**config.mk**
```make
export PLATFORM = ihp-sg13g2
export DESIGN_NAME = cnt_burst_ctrl
export DESIGN_NICKNAME = d
export VERILOG_FILES = /design/src/rtl/cnt_burst_ctrl.sv
export SDC_FILE = /design/constraint.sdc
export NUM_CORES = 1
export LEC_CHECK = 0
export BUFFER_PORTS_ARGS = -buffer_cell sg13g2_buf_1
export CORE_MARGIN = 17
export CORE_UTILIZATION = 45
export CTS_CLUSTER_DIAMETER = 40
export CTS_CLUSTER_SIZE = 7
export DETAILED_ROUTE_END_ITERATION = 10
export MAX_ROUTING_LAYER = Metal4
export PLACE_DENSITY = 0.72
export SYNTH_ARGS = -nofsm -noshare
export SYNTH_HDL_FRONTEND = slang
export SYNTH_SLANG_ARGS = --single-unit
```
**constraint.sdc**
```tcl
create_clock -name clk -period 1 [get_ports clk]
set_input_delay 0.2 -clock clk [delete_from_list [all_inputs] [get_ports clk]]
set_output_delay 0.2 -clock clk [all_outputs]
set_load 0.03 [all_outputs]
```
**src/rtl/cnt_burst_ctrl.sv**
```systemverilog
// cnt_burst_ctrl: command-driven burst controller for a downstream max-counter.
// It accepts (period, repeat, prescale), drives the counter enable and max,
// counts carry-outs per burst, pulses done on completion, and on abort drains
// the counter back to zero before it pulses aborted.
// Optional build macro CNT_BURST_STAT_EN adds stat_bursts, a saturating
// 16-bit count of completed bursts.
module cnt_burst_ctrl #(
    parameter int DW = 8,
    parameter int RW = 4,
    parameter int PW = 4
) (
    input  logic          clk,
    input  logic          rst,
    input  logic          cmd_valid,
    output logic          cmd_ready,
    input  logic [DW-1:0] cmd_max,
    input  logic [RW-1:0] cmd_rep,
    input  logic [PW-1:0] cmd_div,
    input  logic          abort,
    output logic          cnt_en,
    output logic [DW-1:0] cnt_max,
    input  logic [DW-1:0] cnt_val,
    input  logic          cnt_co,
    output logic          busy,
    output logic          done,
    output logic          aborted,
    output logic [RW-1:0] rep_cnt
`ifdef CNT_BURST_STAT_EN
    ,
    output logic [15:0]   stat_bursts
`endif
);

    typedef enum logic [1:0] {
        IDLE  = 2'd0,
        RUN   = 2'd1,
        DRAIN = 2'd2,
        DONE  = 2'd3
    } state_t;

    state_t        state;
    state_t        state_nx;

    logic [DW-1:0] max_q;
    logic [RW-1:0] rep_q;
    logic [PW-1:0] div_q;
    logic [PW-1:0] pre_q;
    logic [RW-1:0] rep_cnt_q;
    logic          aborted_q;

    logic          accept;
    logic          pre_wrap;
    logic          last_co;
    logic          drain_exit;

    assign accept     = cmd_valid && (state == IDLE);
    assign pre_wrap   = (pre_q == div_q);
    assign last_co    = cnt_co && (rep_cnt_q == rep_q);
    // Drain ends either when the counter is already at zero or on the carry
    // that wraps it back to zero.
    assign drain_exit = (cnt_val == '0) || cnt_co;

    assign cmd_ready  = (state == IDLE);
    assign busy       = (state != IDLE);
    assign cnt_max    = max_q;
    assign rep_cnt    = rep_cnt_q;
    assign aborted    = aborted_q;

    // State register.
    always_ff @(posedge clk) begin
        if (rst) begin
            state <= IDLE;
        end else begin
            state <= state_nx;
        end
    end

    // Next-state decode plus the enable and done outputs.
    always_comb begin
        state_nx = state;
        cnt_en   = 1'b0;
        done     = 1'b0;
        case (state)
            IDLE: begin
                if (cmd_valid) begin
                    state_nx = RUN;
                end
            end
            RUN: begin
                cnt_en = pre_wrap;
                // A final carry wins over a same-cycle abort.
                if (last_co) begin
                    state_nx = DONE;
                end else if (abort) begin
                    state_nx = DRAIN;
                end
            end
            DRAIN: begin
                // Enable is withheld at zero so an idle counter is left untouched.
                cnt_en = (cnt_val != '0);
                if (drain_exit) begin
                    state_nx = IDLE;
                end
            end
            DONE: begin
                done     = 1'b1;
                state_nx = IDLE;
            end
            default: begin
                state_nx = IDLE;
            end
        endcase
    end

    // Command latch, prescaler, period counter and the abort-complete pulse.
    always_ff @(posedge clk) begin
        if (rst) begin
            max_q     <= '0;
            rep_q     <= '0;
            div_q     <= '0;
            pre_q     <= '0;
            rep_cnt_q <= '0;
            aborted_q <= 1'b0;
        end else begin
            aborted_q <= (state == DRAIN) && drain_exit;
            if (accept) begin
                max_q     <= cmd_max;
                rep_q     <= cmd_rep;
                div_q     <= cmd_div;
                pre_q     <= '0;
                rep_cnt_q <= '0;
            end else if (state == RUN) begin
                pre_q <= pre_wrap ? '0 : pre_q + PW'(1);
                if (cnt_co) begin
                    rep_cnt_q <= rep_cnt_q + RW'(1);
                end
            end
        end
    end

`ifdef CNT_BURST_STAT_EN
    logic [15:0] stat_q;

    // Saturating count of normally completed bursts.
    always_ff @(posedge clk) begin
        if (rst) begin
            stat_q <= '0;
        end else if ((state == DONE) && (stat_q != '1)) begin
            stat_q <= stat_q + 16'd1;
        end
    end

    assign stat_bursts = stat_q;
`endif

endmodule

```
==> results.yml, run 1 <==
status:
  status: "finished with violations"
  violations: "setup timing"
timing:
  max_freq_mhz: 946
  setup_viol: 1
  fanout_violations: 0
  slew_viol_final: 0
  hold_violations: 0
  timing.setup.tns_ns: -0.0571
  min_period_over_period_pct: 106
  fin_crit_ns: 1.06
  skew_ns: 0.00441
  slew-limit-headroom_pct: 92.4
  setup_ws_ns: -0.0571
  rsz0062_at_grt: "yes"
  worst_pin_slew_ns: 0.190
final_layout:
  fillers: 276
  syn_to_final_growth_pct: 30.6
  final_util_pct: 63.7
  insertedDiodeCount: 0
  post_route_cells_drive_above_1_share_pct: 10.8
  final_area_um2: 3160
  nets: 270
clock_network:
  cts.sinks: 27
  cts_max_path_buffers: 2
  cts-hold-fix-buffers: 0
  clk_pin_slew_ns: 0.05
  htreeDepth: 2
  clockRootBuffer: "buf_4"
  tritoncts: "built"
  clk_latency_ns: 0.20
  cts_buffers: 5
setup_path:
  cpPeakStageDelay_ns: 0.20
  crit_path_top_delay_cell: "dfrbpq_2"
  crit_arrival_ns: 0.86
  crit_chain: "xnor2_1 > nand3_1 > o21ai_1 > buf_2"
  r2r_cells: 7
  r2r_slack_ns: 0.08
  end_kind: "primary output"
  crit_fanout: 2
  start_kind: "register"
  crit_type: "reg2out"
  required_ns: 0.80
grt:
  grt_overflow_total: 0
  grt_pass1_wl_um: 7750
  grt_pass1_vias: 1292
  grt_usage_pct: 8.63
  grt_max_degree: 9
  antenna_found_initial: 0
place:
  place_hpwl_um: 3810
  placed_area_um2: 2970
  gp_congestion: 0.657
  portBuffers: 45
drt:
  wl_per_cell_um: 20.3
  routed_wl_um: 4870
  drt_iter0_markers: 60
  drt-metal2-wl_um: 2530
  vias: 1201
  wl_metal3_um: 2260
  detail-route-antenna-nets: 0
  via_per_inst: 5.00
  drc: 0
  firstDrtPassIters: 3
  wl_metal4_um: 86
yosys:
  netlist_area_um2: 2420
  synth-seq-area-share_pct: 54.6
  synthTopCellsByArea: "dfrbpq_1, nand2_1, a21oi_1"
  syn_inst: 143
  synth.distinct_cells: 25
  synth_top_area_share_pct: 54.6
  ys_ff_latch: 27
  ys_warn_count: 1
  synth_top_area_cell: "dfrbpq_1"
  avgSynthCellArea_um2: 16.9
hold_path:
  holdPathStages: 3
  holdCritPathClass: "in2reg"
floorplanning:
  core_area_um2: 4960
  rows: 18
  initial_core_util_pct: 48.8
  die_x_um: 107
  tapcell.inserted: 0
  fp.dieH_um: 107
  die-area_um2: 11500
  io_pins: 46
power_and_ir_drop:
  p_per_area_nw_per_um2: 727
  leakagePower_nw: 123
  ir_drop_v: 0.00498
job:
  maxCapViolCount: 0
==> synth_stat cells (all sizes together) <==
cell type,count
a21o,1
a21oi,21
a22oi,1
and2,3
buf,5
dfrbpq,27
inv,4
nand2,35
nand2b,2
nand3,3
nand3b,1
nand4,3
nor2,9
nor2b,2
nor3,3
nor4,3
o21ai,4
tiehi,1
xnor2,9
xor2,6
==> where the power goes <==
group	switching (mW)	total, mW	internal, mW
Sequential	0.0266	1.56	1.54
Combinational	0.196	0.326	0.131
Clock	0.222	0.410	0.188
==> placed cells by master, fill, tap and decap left out, drive strengths merged, types with 2 or more instances in the layout <==
cell and n:
buf 75, nand2 35, tiehi 27, dfrbpq 27, a21oi 21, xnor2 9, nor2 9, xor2 6
inv 5, o21ai 4, nand3 3, nor4 3, nor3 3, nand4 3, and2 3, nand2b 2
nor2b 2
==> worst paths after layout <==
path	start	endpoint
max	pre_q[2]	cnt_en
min	cmd_max[0]	cnt_max[0]
max reg2reg	pre_q[2]	pre_q[1]
min reg2reg	cnt_max[0]	cnt_max[0]
==> state kept, by name (all words and copies together) (netlist names) <==
signal and cells:
aborted 1, rep_cnt 4, cnt_max 8, pre_q 4, div_q 4, rep_q 4, state 2
==> cell type report <==
class	instances	area [um2]	share of cell area [%]
Sequential cell	27	1330	42.2
Multi-Input combinational cell	106	1000	31.6
Timing Repair Buffer	70	532	16.8
Tie cell	27	196	6.20
Clock buffer	5	72.6	2.30
Inverter	4	21.8	0.689
Clock inverter	1	5.44	0.172
==> routing by layer <==
| metal | up-vias | GRT usage, % | part of all wire, % |
|---|---|---|---|
| Metal5 | - | - | 0 |
| Metal4 | 0 | 0.213 | 1.8 |
| Metal3 | 15 | 9.67 | 46 |
| Metal2 | 520 | 15.7 | 52 |
| Metal1 | 666 | - | - |
==> cells by family after synthesis <==
logic type,Yosys count,share of synthesized area (%)
other,1,0.300
XOR/XNOR,15,9.00
buffers and inverters,9,3.82
AND/OR/NAND/NOR,64,21.9
flip-flops,27,54.6
AO/OA/AOI/OAI,27,10.3
==> through the flow <==
stage	std cells	setup WS, ns	hold WS, ns	total power, mW
floorplan	169	0.0215	0.286	1.78
global placement	223	0.0384	0.286	1.86
detailed placement	223	-0.0157	0.290	1.87
CTS	236	-0.0590	0.161	2.29
global route	240	-0.127	0.155	2.39
finish	240	-0.0571	0.164	2.30
==> worst max-delay path: cells and delay by family, from the launching register on <==
family          cells  cell delay [ns]
flops               1             0.20
buf+inv             1             0.14
simple gates        1             0.12
compound gates      1             0.12
xor+xnor            1             0.09
==> repair_timing <==
item,4_1_cts,5_1_grt
pin swaps,2,5
endpoints found under the setup margin,4,14
resized for setup,7,7
gates cloned,0,0
setup buffers,7,4
Power figures use the tool's default switching activity.
==> run 2: changes to the inputs <==
--- a/config.mk
+++ b/config.mk
@@ -11,8 +11,10 @@
 export CTS_CLUSTER_DIAMETER = 40
 export CTS_CLUSTER_SIZE = 7
 export DETAILED_ROUTE_END_ITERATION = 10
+export GPL_ROUTABILITY_DRIVEN = 0
+export GPL_TIMING_DRIVEN = 0
 export MAX_ROUTING_LAYER = Metal4
-export PLACE_DENSITY = 0.72
+export PLACE_DENSITY = 0.75
 export SYNTH_ARGS = -nofsm -noshare
 export SYNTH_HDL_FRONTEND = slang
 export SYNTH_SLANG_ARGS = --single-unit
==> run 2 against run 1 <==
Against the previous run:
- the flow still finishes with violations (setup timing)
- combinational power up 37%
- clock power increased by 1%
- total power increased by 5.6%
- final cell count grew 2.5%
- wire length rose by 12%
- clock skew rose by 0.0020 ns
- via count increased by 6.4%
- global-route usage up 0.32 points
- first-iteration DRC count is 30% higher
- cell area rose by 9.4%
- non-clock buffer count rose by 6
- fmax down 0.51%
- critical endpoint unchanged
- highest routed layer unchanged
==> results.yml, run 2 (synthesized netlist as in run 1, its figures left out) <==
timing:
  hold_ws_ns: 0.165
  timing.setup.tns_ns: -0.0626
  setup_ws_ns: -0.0626
  slew-limit-headroom_pct: 91.6
  fin_crit_ns: 1.06
  fanout_violations: 0
  slew_viol_final: 0
  rsz0062_at_grt: "yes"
  hold_violations: 0
  worst_pin_slew_ns: 0.211
  skew_ns: 0.00638
  min_period_over_period_pct: 106
  max_freq_mhz: 941
  setup_viol: 1
power_and_ir_drop:
  intPower_mw: 1.94
  p_clk_share_pct: 17.1
  ir_drop_v: 0.00591
  power_mw: 2.43
  pwr-share-comb_pct: 18.5
  power_frac_seq_pct: 64.5
  p_sw_share_pct: 19.9
  leakagePower_nw: 112
  p_per_area_nw_per_um2: 702
  p_sw_uw: 484
clock_network:
  clk_pin_slew_ns: 0.05
  clockRootBuffer: "buf_4"
  cts_buffers: 5
  cts.sinks: 27
  cts_max_path_buffers: 2
  htreeDepth: 2
  cts-hold-fix-buffers: 0
  tritoncts: "built"
  clk_latency_ns: 0.20
hold_path:
  holdCritPathClass: "in2reg"
place:
  dp_slack_ns: -0.122
  dp_cells: 218
  place_hpwl_um: 3940
  portBuffers: 45
  placed_area_um2: 2960
floorplanning:
  die_x_um: 107
  die-area_um2: 11500
  fp.dieH_um: 107
  io_pins: 46
  core_area_um2: 4960
  tapcell.inserted: 0
  rows: 18
  initial_core_util_pct: 48.8
setup_path:
  crit_path_top_delay_cell: "dfrbpq_2"
  r2r_end: "pre_q[3]"
  end_kind: "primary output"
  crit_end: "cnt_en"
  r2r_cells: 6
  worstSetupStartpoint: "div_q[3]"
  r2r_slack_ns: 0.05
  crit_chain: "xnor2_1 > nand3_1 > o21ai_1 > buf_2"
  start_kind: "register"
  worstReg2RegStart: "state[0]"
  critPathBufInv: 1
  required_ns: 0.80
  cp.depth: 4
  crit_arrival_ns: 0.86
  crit_type: "reg2out"
  cpPeakStageDelay_ns: 0.20
  crit_fanout: 2
  path_delay_family: "flip-flops"
grt:
  grt_pass1_vias: 1287
  antenna_found_initial: 0
  grt_overflow_total: 0
  grt_pass1_wl_um: 8020
  grt_max_degree: 9
  grt_usage_pct: 8.95
final_layout:
  final_cell_mix: "buf_1, tiehi, nand2_1"
  nets: 276
  final_util_pct: 69.6
  post_route_cells_drive_above_1_share_pct: 20.3
  insertedDiodeCount: 0
  mostFrequentLayoutCell: "buf_1"
  fillers: 254
  largest_reg_flops: 8
  syn_to_final_growth_pct: 42.8
  final_cells: 246
  final_area_um2: 3460
drt:
  via_per_inst: 5.20
  drc: 0
  routed_wl_um: 5430
  firstDrtPassIters: 4
  vias: 1278
  wl_per_cell_um: 22.1
  detail-route-antenna-nets: 0
  drt_iter0_markers: 78
status:
  violations: "setup timing"
  status: "finished with violations"
job:
  maxCapViolCount: 0
run 2: changes by cell type in the layout (fill, tap and decap cells not counted), moves of 2 or more:
| cell | before | now |
|---|---|---|
| a21oi_1 | 21 | 17 |
| a21oi_2 | 0 | 4 |
| buf_1 | 60 | 58 |
| buf_16 | 0 | 2 |
| buf_8 | 0 | 6 |
| dfrbpq_1 | 21 | 19 |
| dfrbpq_2 | 6 | 8 |
| nand2_1 | 33 | 24 |
| nand2_2 | 2 | 11 |
run 2: area by class of cell:
cell class | count | area, um2 | area share, %
buffer | 5 | 107 | 3.10
sequential | 27 | 1340 | 38.7
multi-input combinational | 106 | 1070 | 30.9
timing repair buffer | 71 | 648 | 18.7
tie | 27 | 196 | 5.67
clock inverter | 1 | 5.44 | 0.157
clock buffer | 5 | 72.6 | 2.10
inverter | 4 | 21.8 | 0.630
run 2: worst min-delay path by stage:
stage | slack (ns) | start | depth (start not counted) | endpoint
4_1_cts | 0.16 | cmd_max[2] | 3 | cnt_max[2]
5_1_grt | 0.16 | cmd_max[5] | 3 | cnt_max[5]
3_5_place_dp | 0.29 | cnt_max[0] | 2 | cnt_max[0]
2_1_floorplan | 0.29 | div_q[0] | 2 | div_q[0]
3_3_place_gp | 0.29 | cnt_max[0] | 2 | cnt_max[0]
6_report | 0.17 | cmd_rep[1] | 3 | rep_q[1]
run 2: power by group through the flow:
stage / registers, mW / logic, mW / clock network (mW)
4_1_cts: 1.56 / 0.326 / 0.428
2_1_floorplan: 1.60 / 0.179 / 0
3_5_place_dp: 1.58 / 0.297 / 0
5_1_grt: 1.57 / 0.487 / 0.463
6_report: 1.56 / 0.448 / 0.415
3_3_place_gp: 1.58 / 0.282 / 0
run 2: worst min-delay path: stages:
cell and delay (ns):
buf_1 0.05, nand2_1 0.03, a21oi_1 0.04
run 2: what timing repair did:
item                                    in CTS  in global routing
setup buffers                               11                 11
endpoints found under the hold margin        0                  0
gates resized for setup                     10                 41
pin swaps                                    5                 11
endpoints found under the setup margin      13                 17
run 2: layer usage:
layer	up-vias	wire length, um	GRT usage, %
Metal1	676	-	-
Metal3	24	2390	10.2
Metal2	578	2910	16.0
Metal5	-	0	-
Metal4	0	123	0.298
==> run 3: changes to the inputs <==
--- a/config.mk
+++ b/config.mk
@@ -8,6 +8,7 @@
 export BUFFER_PORTS_ARGS = -buffer_cell sg13g2_buf_1
 export CORE_MARGIN = 17
 export CORE_UTILIZATION = 45
+export CTS_BUF_LIST = sg13g2_buf_4 sg13g2_buf_8
 export CTS_CLUSTER_DIAMETER = 40
 export CTS_CLUSTER_SIZE = 7
 export DETAILED_ROUTE_END_ITERATION = 10
==> constraint.sdc (replaced) <==
create_clock -name clk -period 1.31 [get_ports clk]
set_input_delay 0.262 -clock clk [delete_from_list [all_inputs] [get_ports clk]]
set_output_delay 0.262 -clock clk [all_outputs]
set_load 0.03 [all_outputs]
==> run 3 against run 2 <==
Against the previous run:
- clock-buffer cell count unchanged
- sequential cell count stayed put
- largest power group unchanged
- global-route usage is 0.42 points lower
- highest routed layer unchanged
- via count is 9.2% lower
- critical endpoint unchanged
- the run now ends clean
- critical path type unchanged
- wire length decreased by 12%
==> results.yml, run 3 (synthesized netlist as in run 1, its figures left out) <==
final_layout:
  mostFrequentLayoutCell: "buf_1"
  syn_to_final_growth_pct: 26.1
  final_cell_mix: "buf_1, nand2_1, dfrbpq_1, tiehi, a21oi_1"
  final_area_um2: 3050
  nets: 255
  insertedDiodeCount: 0
  post_route_cells_drive_above_1_share_pct: 5.78
  final_cells: 225
  largest_reg_flops: 8
place:
  portBuffers: 45
  dp_slack_ns: 0.126
  place_hpwl_um: 3940
  placed_area_um2: 2960
  dp_cells: 218
timing:
  setup_ws_ns: 0.0940
  min_period_over_period_pct: 92.8
  setup_viol: 0
  worst_pin_slew_ns: 0.206
  fin_crit_ns: 1.22
  timing.setup.tns_ns: 0
  hold_ws_ns: 0.224
  rsz0062_at_grt: "no"
  fanout_violations: 0
  skew_ns: 0.00500
  slew_viol_final: 0
  slew-limit-headroom_pct: 91.8
  max_freq_mhz: 822
  hold_violations: 0
floorplanning:
  fp.dieH_um: 107
  initial_core_util_pct: 48.8
  die_x_um: 107
  rows: 18
  io_pins: 46
  core_area_um2: 4960
  tapcell.inserted: 0
  die-area_um2: 11500
status:
  status: "finished, final reports clean"
clock_network:
  cts-hold-fix-buffers: 0
  htreeDepth: 2
  clockRootBuffer: "buf_4"
  cts_buffers: 5
  clk_pin_slew_ns: 0.05
  clk_latency_ns: 0.20
  cts.sinks: 27
  tritoncts: "built"
  cts_max_path_buffers: 2
power_and_ir_drop:
  p_sw_uw: 339
  leakagePower_nw: 128
  pwr-share-comb_pct: 13.2
  intPower_mw: 1.40
  p_clk_share_pct: 18.3
  power_frac_seq_pct: 68.5
  p_sw_share_pct: 19.5
  p_per_area_nw_per_um2: 570
  ir_drop_v: 0.00570
grt:
  grt_pass1_wl_um: 7600
  grt_usage_pct: 8.52
  grt_max_degree: 9
  grtUsagemetal4_pct: 0.128
  grt-busiest-layer: "Metal2"
  grt_overflow_total: 0
  grt_use_metal3_pct: 9.80
  antenna_found_initial: 0
  grt_util_metal2_pct: 15.2
  grt_pass1_vias: 1242
setup_path:
  required_ns: 1.05
  crit_fanout: 5
  end_kind: "primary output"
  start_kind: "register"
  crit_type: "reg2out"
  crit_arrival_ns: 0.95
drt:
  detail-route-antenna-nets: 0
  routed_wl_um: 4790
  via_per_inst: 5.16
  drt_iter0_markers: 59
  vias: 1160
  firstDrtPassIters: 4
  wl_per_cell_um: 21.3
  drc: 0
hold_path:
  holdCritPathClass: "in2reg"
job:
  maxCapViolCount: 0
run 3: cell count changes in the layout (fill, tap and decap cells not counted), sizes merged:
cell,change
buf,-21
run 3: layout make-up:
| type | count | area [um2] |
|---|---|---|
| fillers | 286 | 1910 |
| multi-input cells | 106 | 998 |
| clock inverters | 1 | 5.44 |
| tie cells | 27 | 196 |
| flip-flops and latches | 27 | 1320 |
| plain buffers | 5 | 70.8 |
| inverters | 4 | 21.8 |
| repair buffers | 50 | 365 |
| clock buffers | 5 | 72.6 |
run 3: what timing repair did:
action	4_1_cts	5_1_grt
endpoints found under the hold margin	0	0
gates resized for setup	0	1
setup buffers	1	0
endpoints found under the setup margin	1	1
run 3: path summary, 6_finish.rpt:
path                                 start         end  slack [ns]  cells past startpoint
worst max-delay path              pre_q[0]      cnt_en        0.09                      4
worst min-delay path            cmd_max[2]  cnt_max[2]        0.22                      3
worst max register to register    state[1]  cnt_max[7]        0.18                      7
worst min register to register  cnt_max[0]  cnt_max[0]        0.30                      2
run 3: critical path, stage by stage, from the launching register on:
cell and delay (ns):
dfrbpq_1 0.25, xnor2_1 0.12, nand3_1 0.13, o21ai_1 0.12
buf_2 0.13
run 3: per-layer routing:
layer   vias up  routed length (um)
Metal1      638                   -
Metal2      505                2490
Metal3       17                2230
Metal4        0                  68
Metal5        -                   0
run 3: per-stage QoR:
step	util (%)	total power, mW
after floorplan	-	1.36
after CTS	61.4	1.75
after global placement	59.1	1.42
after detailed placement	59.7	1.43
final	61.5	1.74
after global routing	61.5	1.80
run 3: power by group through the flow:
stage | registers, mW | clock network [mW] | logic, mW
after floorplan | 1.22 | 0 | 0.136
after global placement | 1.21 | 0 | 0.215
after detailed placement | 1.21 | 0 | 0.227
after CTS | 1.19 | 0.326 | 0.230
after global routing | 1.19 | 0.354 | 0.255
final | 1.19 | 0.318 | 0.230
